`config.mk`:
```
export PLATFORM = asap7
export DESIGN_NAME = cp0_irq_flat
export DESIGN_NICKNAME = d
export VERILOG_FILES = /design/src/rtl/cp0_pkg.sv /design/src/rtl/cp0_irq_if.sv /design/src/rtl/cp0_irq_capture.sv /design/src/rtl/cp0_irq.sv /design/src/flat_wrapper.sv
export SDC_FILE = /design/constraint.sdc
export NUM_CORES = 1
export LEC_CHECK = 0
export ABC_AREA = 1
export BUFFER_PORTS_ARGS = -buffer_cell BUFx2_ASAP7_75t_R
export CORE_UTILIZATION = 50
export CORNER = BC
export DETAILED_ROUTE_END_ITERATION = 10
export PLACE_DENSITY = 0.92
export SKIP_LAST_GASP = 1
export SYNTH_ARGS = -nofsm -noshare
export SYNTH_HDL_FRONTEND = slang
export SYNTH_SLANG_ARGS = --single-unit
export TNS_END_PERCENT = 1
```
`constraint.sdc`:
```
# times in ps, capacitances in fF
create_clock -name clk -period 195 [get_ports clk]
set_input_delay 19.5 -clock clk [delete_from_list [all_inputs] [get_ports clk]]
set_output_delay 19.5 -clock clk [all_outputs]
set_load 2 [all_outputs]
```
`src/rtl/cp0_pkg.sv`:
```
// Shared CP0 register numbers, field offsets and the interrupt priority helper
// used by the interrupt-capable coprocessor-0 block.
package cp0_pkg;

    localparam logic [4:0] REG_STATUS = 5'd12;
    localparam logic [4:0] REG_CAUSE  = 5'd13;
    localparam logic [4:0] REG_EPC    = 5'd14;

    localparam int IE_BIT     = 0;
    localparam int EXL_BIT    = 1;
    localparam int IM_LSB     = 8;
    localparam int IRQ_ID_LSB = 16;
    localparam int EXC_LSB    = 2;

    localparam logic [4:0] EXC_INT = 5'd0;

    // Lowest set bit wins: line 0 has the highest priority.
    function automatic logic [4:0] lowest_index(input logic [7:0] vec);
        logic [4:0] idx;
        idx = 5'd0;
        for (int i = 7; i >= 0; i--) begin
            if (vec[i]) begin
                idx = 5'(i);
            end else begin
                idx = idx;
            end
        end
        return idx;
    endfunction

endpackage

```
`src/rtl/cp0_irq_if.sv`:
```
// CPU-side connection of the coprocessor-0 block: MFC0/MTC0 access, ERET,
// PC redirect outputs and the device interrupt request lines.
interface cp0_irq_if #(
    parameter int NUM_IRQ = 8
);
    logic [31:0]        rd_data;
    logic [29:0]        EPC;
    logic [29:0]        handler_pc;
    logic               TakenInterrupt;
    logic [31:0]        wr_data;
    logic [4:0]         regnum;
    logic [29:0]        next_pc;
    logic               MTC0;
    logic               ERET;
    logic [NUM_IRQ-1:0] irq;

    modport master (
        input  rd_data, EPC, handler_pc, TakenInterrupt,
        output wr_data, regnum, next_pc, MTC0, ERET, irq
    );

    modport slave (
        output rd_data, EPC, handler_pc, TakenInterrupt,
        input  wr_data, regnum, next_pc, MTC0, ERET, irq
    );
endinterface

```
`src/rtl/cp0_irq_capture.sv`:
```
// Per-line interrupt pending capture: level lines follow irq, edge lines latch
// a rising edge until software clears them with a write-1-to-clear to Cause.
module cp0_irq_capture #(
    parameter int         NUM_IRQ   = 8,
    parameter logic [7:0] EDGE_MASK = 8'h00
) (
    input  logic               clk,
    input  logic               reset,
    input  logic [NUM_IRQ-1:0] irq,
    input  logic               clr_en,
    input  logic [NUM_IRQ-1:0] clr_mask,
    output logic [NUM_IRQ-1:0] ip
);

    logic [NUM_IRQ-1:0] ip_r;
    logic [NUM_IRQ-1:0] irq_q_r;
    logic [NUM_IRQ-1:0] ip_nxt_s;

    // Next pending value; a new edge overrides a clear on the same cycle.
    always_comb begin
        ip_nxt_s = {NUM_IRQ{1'b0}};
        for (int i = 0; i < NUM_IRQ; i++) begin
            if (EDGE_MASK[i]) begin
                ip_nxt_s[i] = (irq[i] & ~irq_q_r[i]) |
                              (ip_r[i] & ~(clr_en & clr_mask[i]));
            end else begin
                ip_nxt_s[i] = irq[i];
            end
        end
    end

    // Pending and previous-sample registers.
    always_ff @(posedge clk or posedge reset) begin
        if (reset) begin
            ip_r    <= {NUM_IRQ{1'b0}};
            irq_q_r <= {NUM_IRQ{1'b0}};
        end else begin
            ip_r    <= ip_nxt_s;
            irq_q_r <= irq;
        end
    end

    assign ip = ip_r;

endmodule

```
`src/rtl/cp0_irq.sv`:
```
// Coprocessor 0 with NUM_IRQ prioritised, maskable interrupt lines: holds
// Status, Cause and EPC, and requests the PC redirect to the handler.
module cp0_irq
    import cp0_pkg::*;
#(
    parameter int          NUM_IRQ    = 8,
    parameter logic [7:0]  EDGE_MASK  = 8'h00,
    parameter logic [29:0] HANDLER_PC = 30'h20000060
) (
    input  logic      clk,
    input  logic      reset,
    cp0_irq_if.slave  bus
);

    logic               ie_r;
    logic               exl_r;
    logic [NUM_IRQ-1:0] im_r;
    logic [29:0]        epc_r;
    logic [4:0]         irq_id_r;

    logic [NUM_IRQ-1:0] ip_s;
    logic [NUM_IRQ-1:0] pend_s;
    logic [4:0]         pend_id_s;
    logic               taken_s;
    logic               wr_status_s;
    logic               wr_cause_s;
    logic               wr_epc_s;
    logic [31:0]        rd_s;

    assign wr_status_s = bus.MTC0 & (bus.regnum == REG_STATUS);
    assign wr_cause_s  = bus.MTC0 & (bus.regnum == REG_CAUSE);
    assign wr_epc_s    = bus.MTC0 & (bus.regnum == REG_EPC);

    cp0_irq_capture #(
        .NUM_IRQ   (NUM_IRQ),
        .EDGE_MASK (EDGE_MASK)
    ) u_capture (
        .clk      (clk),
        .reset    (reset),
        .irq      (bus.irq),
        .clr_en   (wr_cause_s),
        .clr_mask (bus.wr_data[IM_LSB +: NUM_IRQ]),
        .ip       (ip_s)
    );

    assign pend_s    = ip_s & im_r;
    assign pend_id_s = lowest_index(8'(pend_s));
    assign taken_s   = ie_r & ~exl_r & (|pend_s);

    // Status, EPC and IRQ_ID; later assignments win, so a taken interrupt
    // overrides an MTC0 on the overlapping EXL and EPC fields.
    always_ff @(posedge clk or posedge reset) begin
        if (reset) begin
            ie_r     <= 1'b0;
            exl_r    <= 1'b0;
            im_r     <= {NUM_IRQ{1'b0}};
            epc_r    <= 30'h0;
            irq_id_r <= 5'd0;
        end else begin
            if (bus.ERET) begin
                exl_r <= 1'b0;
            end
            if (wr_status_s) begin
                ie_r  <= bus.wr_data[IE_BIT];
                exl_r <= bus.wr_data[EXL_BIT];
                im_r  <= bus.wr_data[IM_LSB +: NUM_IRQ];
            end
            if (wr_epc_s) begin
                epc_r <= bus.wr_data[31:2];
            end
            if (taken_s) begin
                exl_r    <= 1'b1;
                epc_r    <= bus.next_pc;
                irq_id_r <= pend_id_s;
            end
        end
    end

    // MFC0 read mux, combinational from registered state.
    always_comb begin
        rd_s = 32'h0;
        case (bus.regnum)
            REG_STATUS: begin
                rd_s[IE_BIT]               = ie_r;
                rd_s[EXL_BIT]              = exl_r;
                rd_s[IM_LSB +: NUM_IRQ]    = im_r;
            end
            REG_CAUSE: begin
                rd_s[IM_LSB +: NUM_IRQ]    = ip_s;
                rd_s[IRQ_ID_LSB +: 5]      = irq_id_r;
                rd_s[EXC_LSB +: 5]         = EXC_INT;
            end
            REG_EPC: begin
                rd_s = {epc_r, 2'b00};
            end
            default: begin
                rd_s = 32'h0;
            end
        endcase
    end

    assign bus.rd_data        = rd_s;
    assign bus.EPC            = epc_r;
    assign bus.handler_pc     = HANDLER_PC;
    assign bus.TakenInterrupt = taken_s;

endmodule

```
`src/flat_wrapper.sv`:
```
// flat-port wrapper written by rule: the top's interface ports become plain ports
module cp0_irq_flat import cp0_pkg::*;
#(
    parameter int          NUM_IRQ    = 8,
    parameter logic [7:0]  EDGE_MASK  = 8'h00,
    parameter logic [29:0] HANDLER_PC = 30'h20000060
)
  (clk, reset, bus_rd_data, bus_EPC, bus_handler_pc, bus_TakenInterrupt, bus_wr_data, bus_regnum, bus_next_pc, bus_MTC0, bus_ERET, bus_irq);
  cp0_irq_if #(.NUM_IRQ(NUM_IRQ)) bus_i ();
  input  logic clk;
  input  logic reset;
  output wire logic [$bits(bus_i.rd_data)-1:0] bus_rd_data;
  output wire logic [$bits(bus_i.EPC)-1:0] bus_EPC;
  output wire logic [$bits(bus_i.handler_pc)-1:0] bus_handler_pc;
  output wire logic [$bits(bus_i.TakenInterrupt)-1:0] bus_TakenInterrupt;
  input wire logic [$bits(bus_i.wr_data)-1:0] bus_wr_data;
  input wire logic [$bits(bus_i.regnum)-1:0] bus_regnum;
  input wire logic [$bits(bus_i.next_pc)-1:0] bus_next_pc;
  input wire logic [$bits(bus_i.MTC0)-1:0] bus_MTC0;
  input wire logic [$bits(bus_i.ERET)-1:0] bus_ERET;
  input wire logic [$bits(bus_i.irq)-1:0] bus_irq;
  assign bus_rd_data = bus_i.rd_data;
  assign bus_EPC = bus_i.EPC;
  assign bus_handler_pc = bus_i.handler_pc;
  assign bus_TakenInterrupt = bus_i.TakenInterrupt;
  assign bus_i.wr_data = bus_wr_data;
  assign bus_i.regnum = bus_regnum;
  assign bus_i.next_pc = bus_next_pc;
  assign bus_i.MTC0 = bus_MTC0;
  assign bus_i.ERET = bus_ERET;
  assign bus_i.irq = bus_irq;
  cp0_irq #(.NUM_IRQ(NUM_IRQ), .EDGE_MASK(EDGE_MASK), .HANDLER_PC(HANDLER_PC)) u_core (.clk(clk), .reset(reset), .bus(bus_i));
endmodule
```
==> flow_summary.toml, run 1 <==
[final_layout]
stdcell_count = 811
area_delta_synth_final_pct = 49.3
antenna_cells = 0
final_nets = 815
drive_gt1_frac = 0.479
final_area_sq_um = 78.4

[detailed_routing]
drtIter0Drc = 80
drt_wl_total_um = 1490
viasPerCell = 6.00
ant_nets = 0
wire_per_inst_um = 1.84
vias = 4862
drc = 0
drtPass1Iterations = 4

[critical_path]
critPathKind = "flip-flop to flip-flop"
crit_arrival_ps = 234
crit_family = "flip-flops"
start_kind = "flip-flop"
crit_buf_inv = 2
timing.rr.start = "u_core.im_r[3]"
required_ps = 225
crit_slowest_cell = "DFFASRHQNx1"
crit_fanout = 32
path_cells = "BUFx3 -> NOR2x1 -> NOR2x1 -> NAND2x1 -> OAI21x1 -> BUFx10 -> NOR2x1 -> OAI21x1"
r2r-end = "u_core.bus.EPC[0]"
r2r_cells = 8
max_stage_delay_ps = 51
cp_common_cell = "NOR2x1"
rrSetupSlack_ps = -9
cp-end-kind = "flip-flop"

[synthesis]
syn_inst = 379
avgSynthCellArea_sq_um = 0.139
synth_top_cells_by_area = "DFFASRHQNx1 37%, NOR2x1 12%, NAND3x1 9.5%"
ys_ff_latch = 51
synth_area_sq_um = 52.5
synth_top_area_frac = 0.368
ys_seq_area_frac = 0.368
synth-warning-count = 1
yosysTopAreaCell = "DFFASRHQNx1"
synth.distinct_cells = 26

[timing]
finalWorstSetupSlack_ps = -9.11
max_freq_mhz = 4900
slew_violations = 0
period_minus_slack_ps = 204
fin_crit_sh = 1.05
hold_viol = 0
tightest_slew_ps = 125
setup_viol = 22
tns_ps = -99.7
clock-skew-final_ps = 5.31
grt_setup_unrepaired = "yes"
maxSlewHeadroom = 0.611

[place]
post-place-cells = 639
globalplace.congestion = 0.562
dp_hpwl_um = 995
placed_area_sq_um = 65.2
port_buffers = 141

[grt]
first_global_vias = 4970
grt_pass1_wl_um = 2350
grt_overflow = 0
grt.total_usage = 0.122
grt_max_degree = 52

[status]
status = "finished, violations left"
violations = "negative setup slack"

[die]
ios = 172
initial_utilization = 0.515
die_x_um = 12.3
die_h_um = 12.3
rows = 37
die-area_sq_um = 150
core_sq_um = 102

[job]
cap_violations = 0

[clocking]
cts.sinks = 51
root_buffer = "BUFx2"
insertion_delay_ps = 43
clk_path_buf_depth = 2
path_clk_slew_ps = 33
cts_buffers = 5
cts_max_level = 2
cts_tree = "built"

[min_path]
holdCritPathClass = "input port to flip-flop"
hold_start = "bus_wr_data[12]"
min_path_cells = 4
hold_end = "u_core.bus.EPC[10]"

[power]
power.leakage_nw = 39.4
ir_drop_v = 0.0103
powerDensity_nw_per_um2 = 29500
==> cell usage after synthesis <==
cell type	n
AOI21x1	32
OA21x2	1
TIELOx1	1
NAND2x1	3
DFFASRHQNx1	51
BUFx6f	5
NAND3x1	31
INVx1	51
BUFx3	3
NOR2x2	5
AND3x1	1
AO21x1	7
NAND2x2	5
OAI21x1	40
AND2x2	1
BUFx4f	2
NAND3x2	1
NOR2x1	72
NOR3x2	1
BUFx2	37
TIEHIx1	1
AO21x2	9
OAI22x1	8
AOI22x1	4
AO22x1	3
BUFx12f	4
==> power by group <==
group	switching (mW)	internal, mW
Combinational	0.828	0.578
Clock	0.129	0.0802
Sequential	0.102	0.599
==> layout by cell type (no fill, tap or decap) <==
cell	n
BUFx6f	5
INVx1	51
NAND3x1	31
NAND3x2	1
BUFx3	26
OAI22x1	8
BUFx2	295
BUFx10	2
TIEHIx1	54
AO22x1	3
DFFASRHQNx1	51
AOI22x1	4
AO21x1	7
NAND2x1	3
TIELOx1	27
NOR2x1	72
INVx4	1
NOR2x2	5
BUFx12	1
AND2x2	1
OAI21x1	40
AO21x2	9
AND3x1	1
NOR3x2	1
AOI21x1	32
NAND2x2	5
OA21x2	1
==> metal layers <==
metal,track usage,wire [um]
M2,0.225,414
M3,0.275,797
M4,0.0532,206
M5,0.0390,76
M6,0,0
M7,0,0
==> metrics by stage <==
stage,util,total power [mW],hold slack (ps),setup slack (ps)
finish,0.769,2.32,2.85,-9.11
global route,0.769,2.40,0.206,-10.7
CTS,0.753,2.27,-12.9,-2.14
detailed placement,0.640,1.95,20.6,2.33
global placement,0.640,1.92,20.7,9.36
floorplan,-,1.77,9.53,22.0
==> cells by family (layout without fill, tap and decap cells) <==
logic type / count (synthesis) / after routing / share of synthesized area
and+or+nand+nor: 120 / 120 / 0.262
AOI/OAI and AO/OA: 104 / 104 / 0.232
buffers and inverters: 102 / 381 / 0.137
DFF: 51 / 51 / 0.368
other: 2 / 81 / 0.00166
==> timing repair <==
action,CTS,global route
setup buffers,11,4
hold endpoints to repair,48,18
cloned,0,0
pin swaps,2,0
hold buffers,132,17
setup endpoints to repair,9,33
resized for setup,7,2
==> worst register-to-register path, stage by stage, from the launching register on <==
cell and delay, ps:
DFFASRHQNx1 51, BUFx3 19, NOR2x1 11, NOR2x1 12
NAND2x1 8, OAI21x1 15, BUFx10 25, NOR2x1 38
OAI21x1 12
==> state kept, by name, summed over array words and instances, names as in the netlist <==
| register | flops |
|---|---|
| u_core.u_capture.ip | 8 |
| u_core.irq_id_r | 3 |
| u_core.im_r | 8 |
| u_core.exl_r | 1 |
| u_core.bus.EPC | 30 |
| u_core.ie_r | 1 |
==> layout make-up <==
class,count,area [sq um]
inverters,51,2.23
clock buffers,7,0.671
repair buffers,322,24.5
flip-flops and latches,51,19.3
clock inverters,1,0.0875
multi-input cells,224,25.9
fillers,441,23.5
tie cells,81,3.54
well taps,74,2.16
==> how the worst max path moves through the flow <==
stage	cells past startpoint	end	from	slack [ps]
3_5_place_dp	7	u_core.bus.EPC[18]	u_core.im_r[0]	2
2_1_floorplan	8	u_core.bus.EPC[0]	u_core.im_r[4]	22
6_report	8	u_core.bus.EPC[0]	u_core.im_r[3]	-9
4_1_cts	5	bus_TakenInterrupt	u_core.ie_r	-2
3_3_place_gp	7	u_core.bus.EPC[1]	u_core.im_r[0]	9
5_1_grt	6	bus_TakenInterrupt	u_core.im_r[2]	-11
Power figures use the tool's default switching activity.
==> inputs of run 2 (changes only) <==
--- a/config.mk
+++ b/config.mk
@@ -11,6 +11,7 @@
 export CORNER = BC
 export DETAILED_ROUTE_END_ITERATION = 10
 export PLACE_DENSITY = 0.92
+export RECOVER_POWER = 100
 export SKIP_LAST_GASP = 1
 export SYNTH_ARGS = -nofsm -noshare
 export SYNTH_HDL_FRONTEND = slang
==> run 2 against run 1 <==
Net effect:
- the run still ends with negative setup slack unresolved
- power is essentially flat
- combinational power is essentially flat
- fmax shrank 0.11%
- die area is the same
- global-route usage is the same
- final area shrank 0.41%
- first-iteration DRC count shrank 2.5%
- largest power group unchanged
==> flow_summary.toml, run 2 (same netlist as run 1, synthesis figures left out) <==
[die]
initial_utilization = 0.515
rows = 37
die_x_um = 12.3
core_sq_um = 102
ios = 172
die-area_sq_um = 150
die_h_um = 12.3

[detailed_routing]
viasPerCell = 6.03
drtPass1Iterations = 4
drtIter0Drc = 78
vias = 4890
ant_nets = 0
drc = 0
drt_wl_total_um = 1500
wire_per_inst_um = 1.85

[power]
pwr-share-seq = 0.303
ir_drop_v = 0.0103
clockPowerShare = 0.090
p_int_mw = 1.26
power.share.switching = 0.457
powerDensity_nw_per_um2 = 29600
pwr-share-comb = 0.607
power.leakage_nw = 39.1
power.switching_mw = 1.06

[final_layout]
stdcell_count = 811
largest_reg_flops = 30
final_nets = 815
area_delta_synth_final_pct = 48.6
antenna_cells = 0
final_cell_mix = "300 x BUFx2, 72 x NOR2x1, 54 x TIEHIx1, 51 x INVx1, 51 x DFFASRHQNx1"
drive_gt1_frac = 0.475
layout_commonest_cell = "BUFx2"
final_core_util = 0.766

[critical_path]
critPathKind = "flip-flop to flip-flop"
crit_fanout = 32
cp-end-kind = "flip-flop"
start_kind = "flip-flop"
required_ps = 225
crit_slowest_cell = "DFFASRHQNx1"
path_cells = "BUFx3 -> NOR2x2 -> NOR2x1 -> NAND2x1 -> OAI21x1 -> BUFx10 -> NOR2x1 -> OAI21x1"
max_stage_delay_ps = 49
crit_family = "simple AND/OR/NAND/NOR gates"
crit_arrival_ps = 234
crit_buf_inv = 2

[clocking]
insertion_delay_ps = 43
path_clk_slew_ps = 33
root_buffer = "BUFx2"
cts_max_level = 2
cts_tree = "built"
cts.sinks = 51
clk_path_buf_depth = 2
cts_buffers = 5

[place]
port_buffers = 141
globalplace.congestion = 0.562
dp_hpwl_um = 995
post-place-cells = 639

[timing]
setup_viol = 28
grt_setup_unrepaired = "yes"
tightest_slew_ps = 173
hold_viol = 0
max_freq_mhz = 4890
tns_ps = -121
maxSlewHeadroom = 0.459
period_minus_slack_ps = 204
clock-skew-final_ps = 5.34
slew_violations = 0
finalWorstSetupSlack_ps = -9.34
fin_crit_sh = 1.05
hold_ws_ps = 2.68

[grt]
grt_max_degree = 52
grt_overflow = 0
grt.total_usage = 0.122
grt_pass1_wl_um = 2350
first_global_vias = 4970

[job]
cap_violations = 0

[status]
violations = "negative setup slack"
status = "finished, violations left"

[min_path]
holdCritPathClass = "input port to flip-flop"
-- run 2: power groups by stage --
stage / Sequential (mW) / Combinational (mW) / Clock [mW]
2_1_floorplan: 0.720 / 1.05 / 0
3_3_place_gp: 0.725 / 1.20 / 0
3_5_place_dp: 0.728 / 1.22 / 0
4_1_cts: 0.701 / 1.36 / 0.209
5_1_grt: 0.709 / 1.46 / 0.220
6_report: 0.702 / 1.40 / 0.209
-- run 2: timing repair --
| action | 4_1_cts | 5_1_grt |
|---|---|---|
| setup buffers | 11 | 4 |
| resized for setup | 7 | 2 |
| endpoints found under the setup margin | 9 | 33 |
| pin swaps | 2 | 0 |
| hold endpoints to repair | 48 | 18 |
| hold buffers | 132 | 17 |
-- run 2: final cells by class --
class | count | area, sq um
clock buffers | 7 | 0.671
tie cells | 81 | 3.54
inverters | 51 | 2.23
well taps | 74 | 2.16
multi-input cells | 224 | 25.7
repair buffers | 322 | 24.4
flip-flops and latches | 51 | 19.3
clock inverters | 1 | 0.0875
fillers | 443 | 23.9
-- run 2: path summary, 6_finish.rpt --
| check | end | slack [ps] | cells after the start | startpoint |
|---|---|---|---|---|
| setup / recovery | u_core.bus.EPC[0] | -9 | 8 | u_core.im_r[4] |
| hold / removal | u_core.bus.EPC[10] | 3 | 4 | bus_wr_data[12] |
| setup reg to reg | u_core.bus.EPC[0] | -9 | 8 | u_core.im_r[4] |
| hold reg to reg | u_core.irq_id_r[0] | 50 | 3 | u_core.irq_id_r[0] |
| max in group asynchronous | u_core.bus.EPC[19] | 136 | 3 | reset |
| min in group asynchronous | u_core.u_capture.ip[1] | 22 | 3 | reset |
-- run 2: stage by stage --
stage / setup slack, ps / total power [mW] / cell area (sq um)
final: -9.34 / 2.32 / 78.1
after global routing: -10.7 / 2.39 / 78.1
after CTS: -2.14 / 2.27 / 76.8
after detailed placement: 2.33 / 1.95 / 65.2
after global placement: 9.36 / 1.92 / 65.2
after floorplan: 22.0 / 1.77 / 56.0
-- run 2: worst register-to-register path, stage delays in order (launching register included) --
cell and delay [ps]:
DFFASRHQNx1 49, BUFx3 20, NOR2x2 10, NOR2x1 13, NAND2x1 10, OAI21x1 15
BUFx10 25, NOR2x1 38, OAI21x1 12
-- run 2: metal layers --
layer	global-route usage	vias up	wire, um
M1	-	1817	-
M2	0.225	2549	418
M3	0.275	425	798
M4	0.0532	99	206
M5	0.0390	0	76
M6	0	0	0
M7	0	-	0
==> inputs of run 3 (changes only) <==
--- a/config.mk
+++ b/config.mk
@@ -7,7 +7,9 @@
 export LEC_CHECK = 0
 export ABC_AREA = 1
 export BUFFER_PORTS_ARGS = -buffer_cell BUFx2_ASAP7_75t_R
-export CORE_UTILIZATION = 50
+export CELL_PAD_IN_SITES_DETAIL_PLACEMENT = 0
+export CELL_PAD_IN_SITES_GLOBAL_PLACEMENT = 1
+export CORE_UTILIZATION = 38
 export CORNER = BC
 export DETAILED_ROUTE_END_ITERATION = 10
 export PLACE_DENSITY = 0.92
==> run 3 against run 2 <==
Net effect:
- final area is 0.37% lower
- global-route usage is 2.3 points lower
- the flow still finishes with violations (negative setup slack)
- clock skew is 2.5 ps lower
- largest power group unchanged
- sequential share of layout area is 0.093 points higher
- largest cell class unchanged
- worst setup slack better by 5.3 ps
- clock-buffer cell count is 2 lower
- highest routed layer unchanged
- sequential power hardly changed
==> flow_summary.toml, run 3 (same netlist as run 1, synthesis figures left out) <==
[place]
globalplace.congestion = 0.566
dp_hpwl_um = 1010
placed_area_sq_um = 66.1
port_buffers = 141
pre_cts_ws_ps = 7.32
post-place-cells = 656

[clocking]
clk_path_buf_depth = 2
root_buffer = "BUFx4"
cts.sinks = 51
cts_buffers = 5
cts_max_level = 2
cts_tree = "built"
path_clk_slew_ps = 23
insertion_delay_ps = 44

[grt]
m3_usage = 0.216
grtUsagem4 = 0.0452
busiest_layer = "M3"
grt_max_degree = 52
grt.total_usage = 0.0995
m2_usage = 0.193
grt_overflow = 0
first_global_vias = 4878
grt_pass1_wl_um = 2430

[status]
status = "finished, violations left"
violations = "negative setup slack"

[final_layout]
layout_commonest_cell = "BUFx2"
drive_gt1_frac = 0.468
final_core_util = 0.572
final_cell_mix = "287 x BUFx2, 73 x NOR2x1, 54 x TIEHIx1, 51 x INVx1, 51 x DFFASRHQNx1"
area_delta_synth_final_pct = 48.1
final_area_sq_um = 77.8
final_nets = 808
stdcell_count = 815
antenna_cells = 0
largest_reg_flops = 30

[critical_path]
r2r-end = "u_core.bus.EPC[17]"
r2r_cells = 8
critPathKind = "flip-flop to flip-flop"
start_kind = "flip-flop"
required_ps = 228
crit_arrival_ps = 232
timing.rr.start = "u_core.im_r[6]"
cp-end-kind = "flip-flop"
rrSetupSlack_ps = -4
crit_fanout = 30

[timing]
setup_viol = 11
hold_viol = 0
finalWorstSetupSlack_ps = -4.05
clock-skew-final_ps = 2.79
fin_crit_sh = 1.02
maxSlewHeadroom = 0.434
grt_setup_unrepaired = "yes"
period_minus_slack_ps = 199
hold_ws_ps = 0.347
slew_violations = 0
max_freq_mhz = 5020
tightest_slew_ps = 181
tns_ps = -20.9

[die]
rows = 43
initial_utilization = 0.386
die-area_sq_um = 189
core_sq_um = 136
die_h_um = 13.8
die_x_um = 13.8
ios = 172

[min_path]
hold_start = "bus_wr_data[13]"
hold_end = "u_core.bus.EPC[11]"
holdCritPathClass = "input port to flip-flop"
min_path_cells = 4

[detailed_routing]
drt_wl_total_um = 1510
drtIter0Drc = 79
viasPerCell = 5.90
vias = 4812
ant_nets = 0
drtPass1Iterations = 4
wire_per_inst_um = 1.85
drc = 0

[power]
ir_drop_v = 0.00913
powerDensity_nw_per_um2 = 29600
power.leakage_nw = 38.6
report.power.total_mw = 2.30

[job]
cap_violations = 0
[run 3: changes by cell type in the layout (fill, tap and decap cells not counted), sizes merged]
cell  before  now
BUF      329  320
INV       52   53
[run 3: layer usage]
metal	share of wire	routed length (um)
M5	0.044	67
M7	0	0
M2	0.32	488
M6	0	0
M3	0.51	772
M4	0.12	180
[run 3: how the worst max path moves through the flow]
stage,from,slack (ps),endpoint,cells past startpoint
final,u_core.im_r[6],-4,u_core.bus.EPC[17],8
after CTS,u_core.u_capture.ip[1],-2,bus_TakenInterrupt,5
after detailed placement,u_core.im_r[0],7,u_core.bus.EPC[24],7
after global routing,u_core.u_capture.ip[7],-6,u_core.bus.EPC[17],8
after global placement,u_core.im_r[0],11,u_core.bus.EPC[19],7
after floorplan,u_core.im_r[4],22,u_core.bus.EPC[0],8
[run 3: where the power goes]
group | switching, mW | internal (mW)
Clock | 0.134 | 0.0683
Combinational | 0.815 | 0.578
Sequential | 0.105 | 0.599
[run 3: area by class of cell]
type                            count  area (sq um)
Clock buffer                        5         0.510
Clock inverter                      2         0.160
Timing Repair Buffer              315          23.8
Multi-Input combinational cell    224          25.7
Inverter                           51          2.23
Tie cell                           81          3.54
Tap cell                           86          2.51
Fill cell                         710          58.2
Sequential cell                    51          19.3
[run 3: critical path: stages (launching register included)]
cell and delay [ps]:
DFFASRHQNx1 50, BUFx3 18, NOR2x1 10, NOR2x1 11, NAND2x1 8, OAI21x1 18, BUFx10 27, NOR2x1 17
OAI21x1 12
[run 3: repair_timing]
item	in CTS	in global routing
setup endpoints to repair	1	22
gates cloned	0	0
gates resized for setup	3	3
hold buffers	135	6
hold endpoints to repair	48	6
pin swaps	3	0
setup buffers	10	1
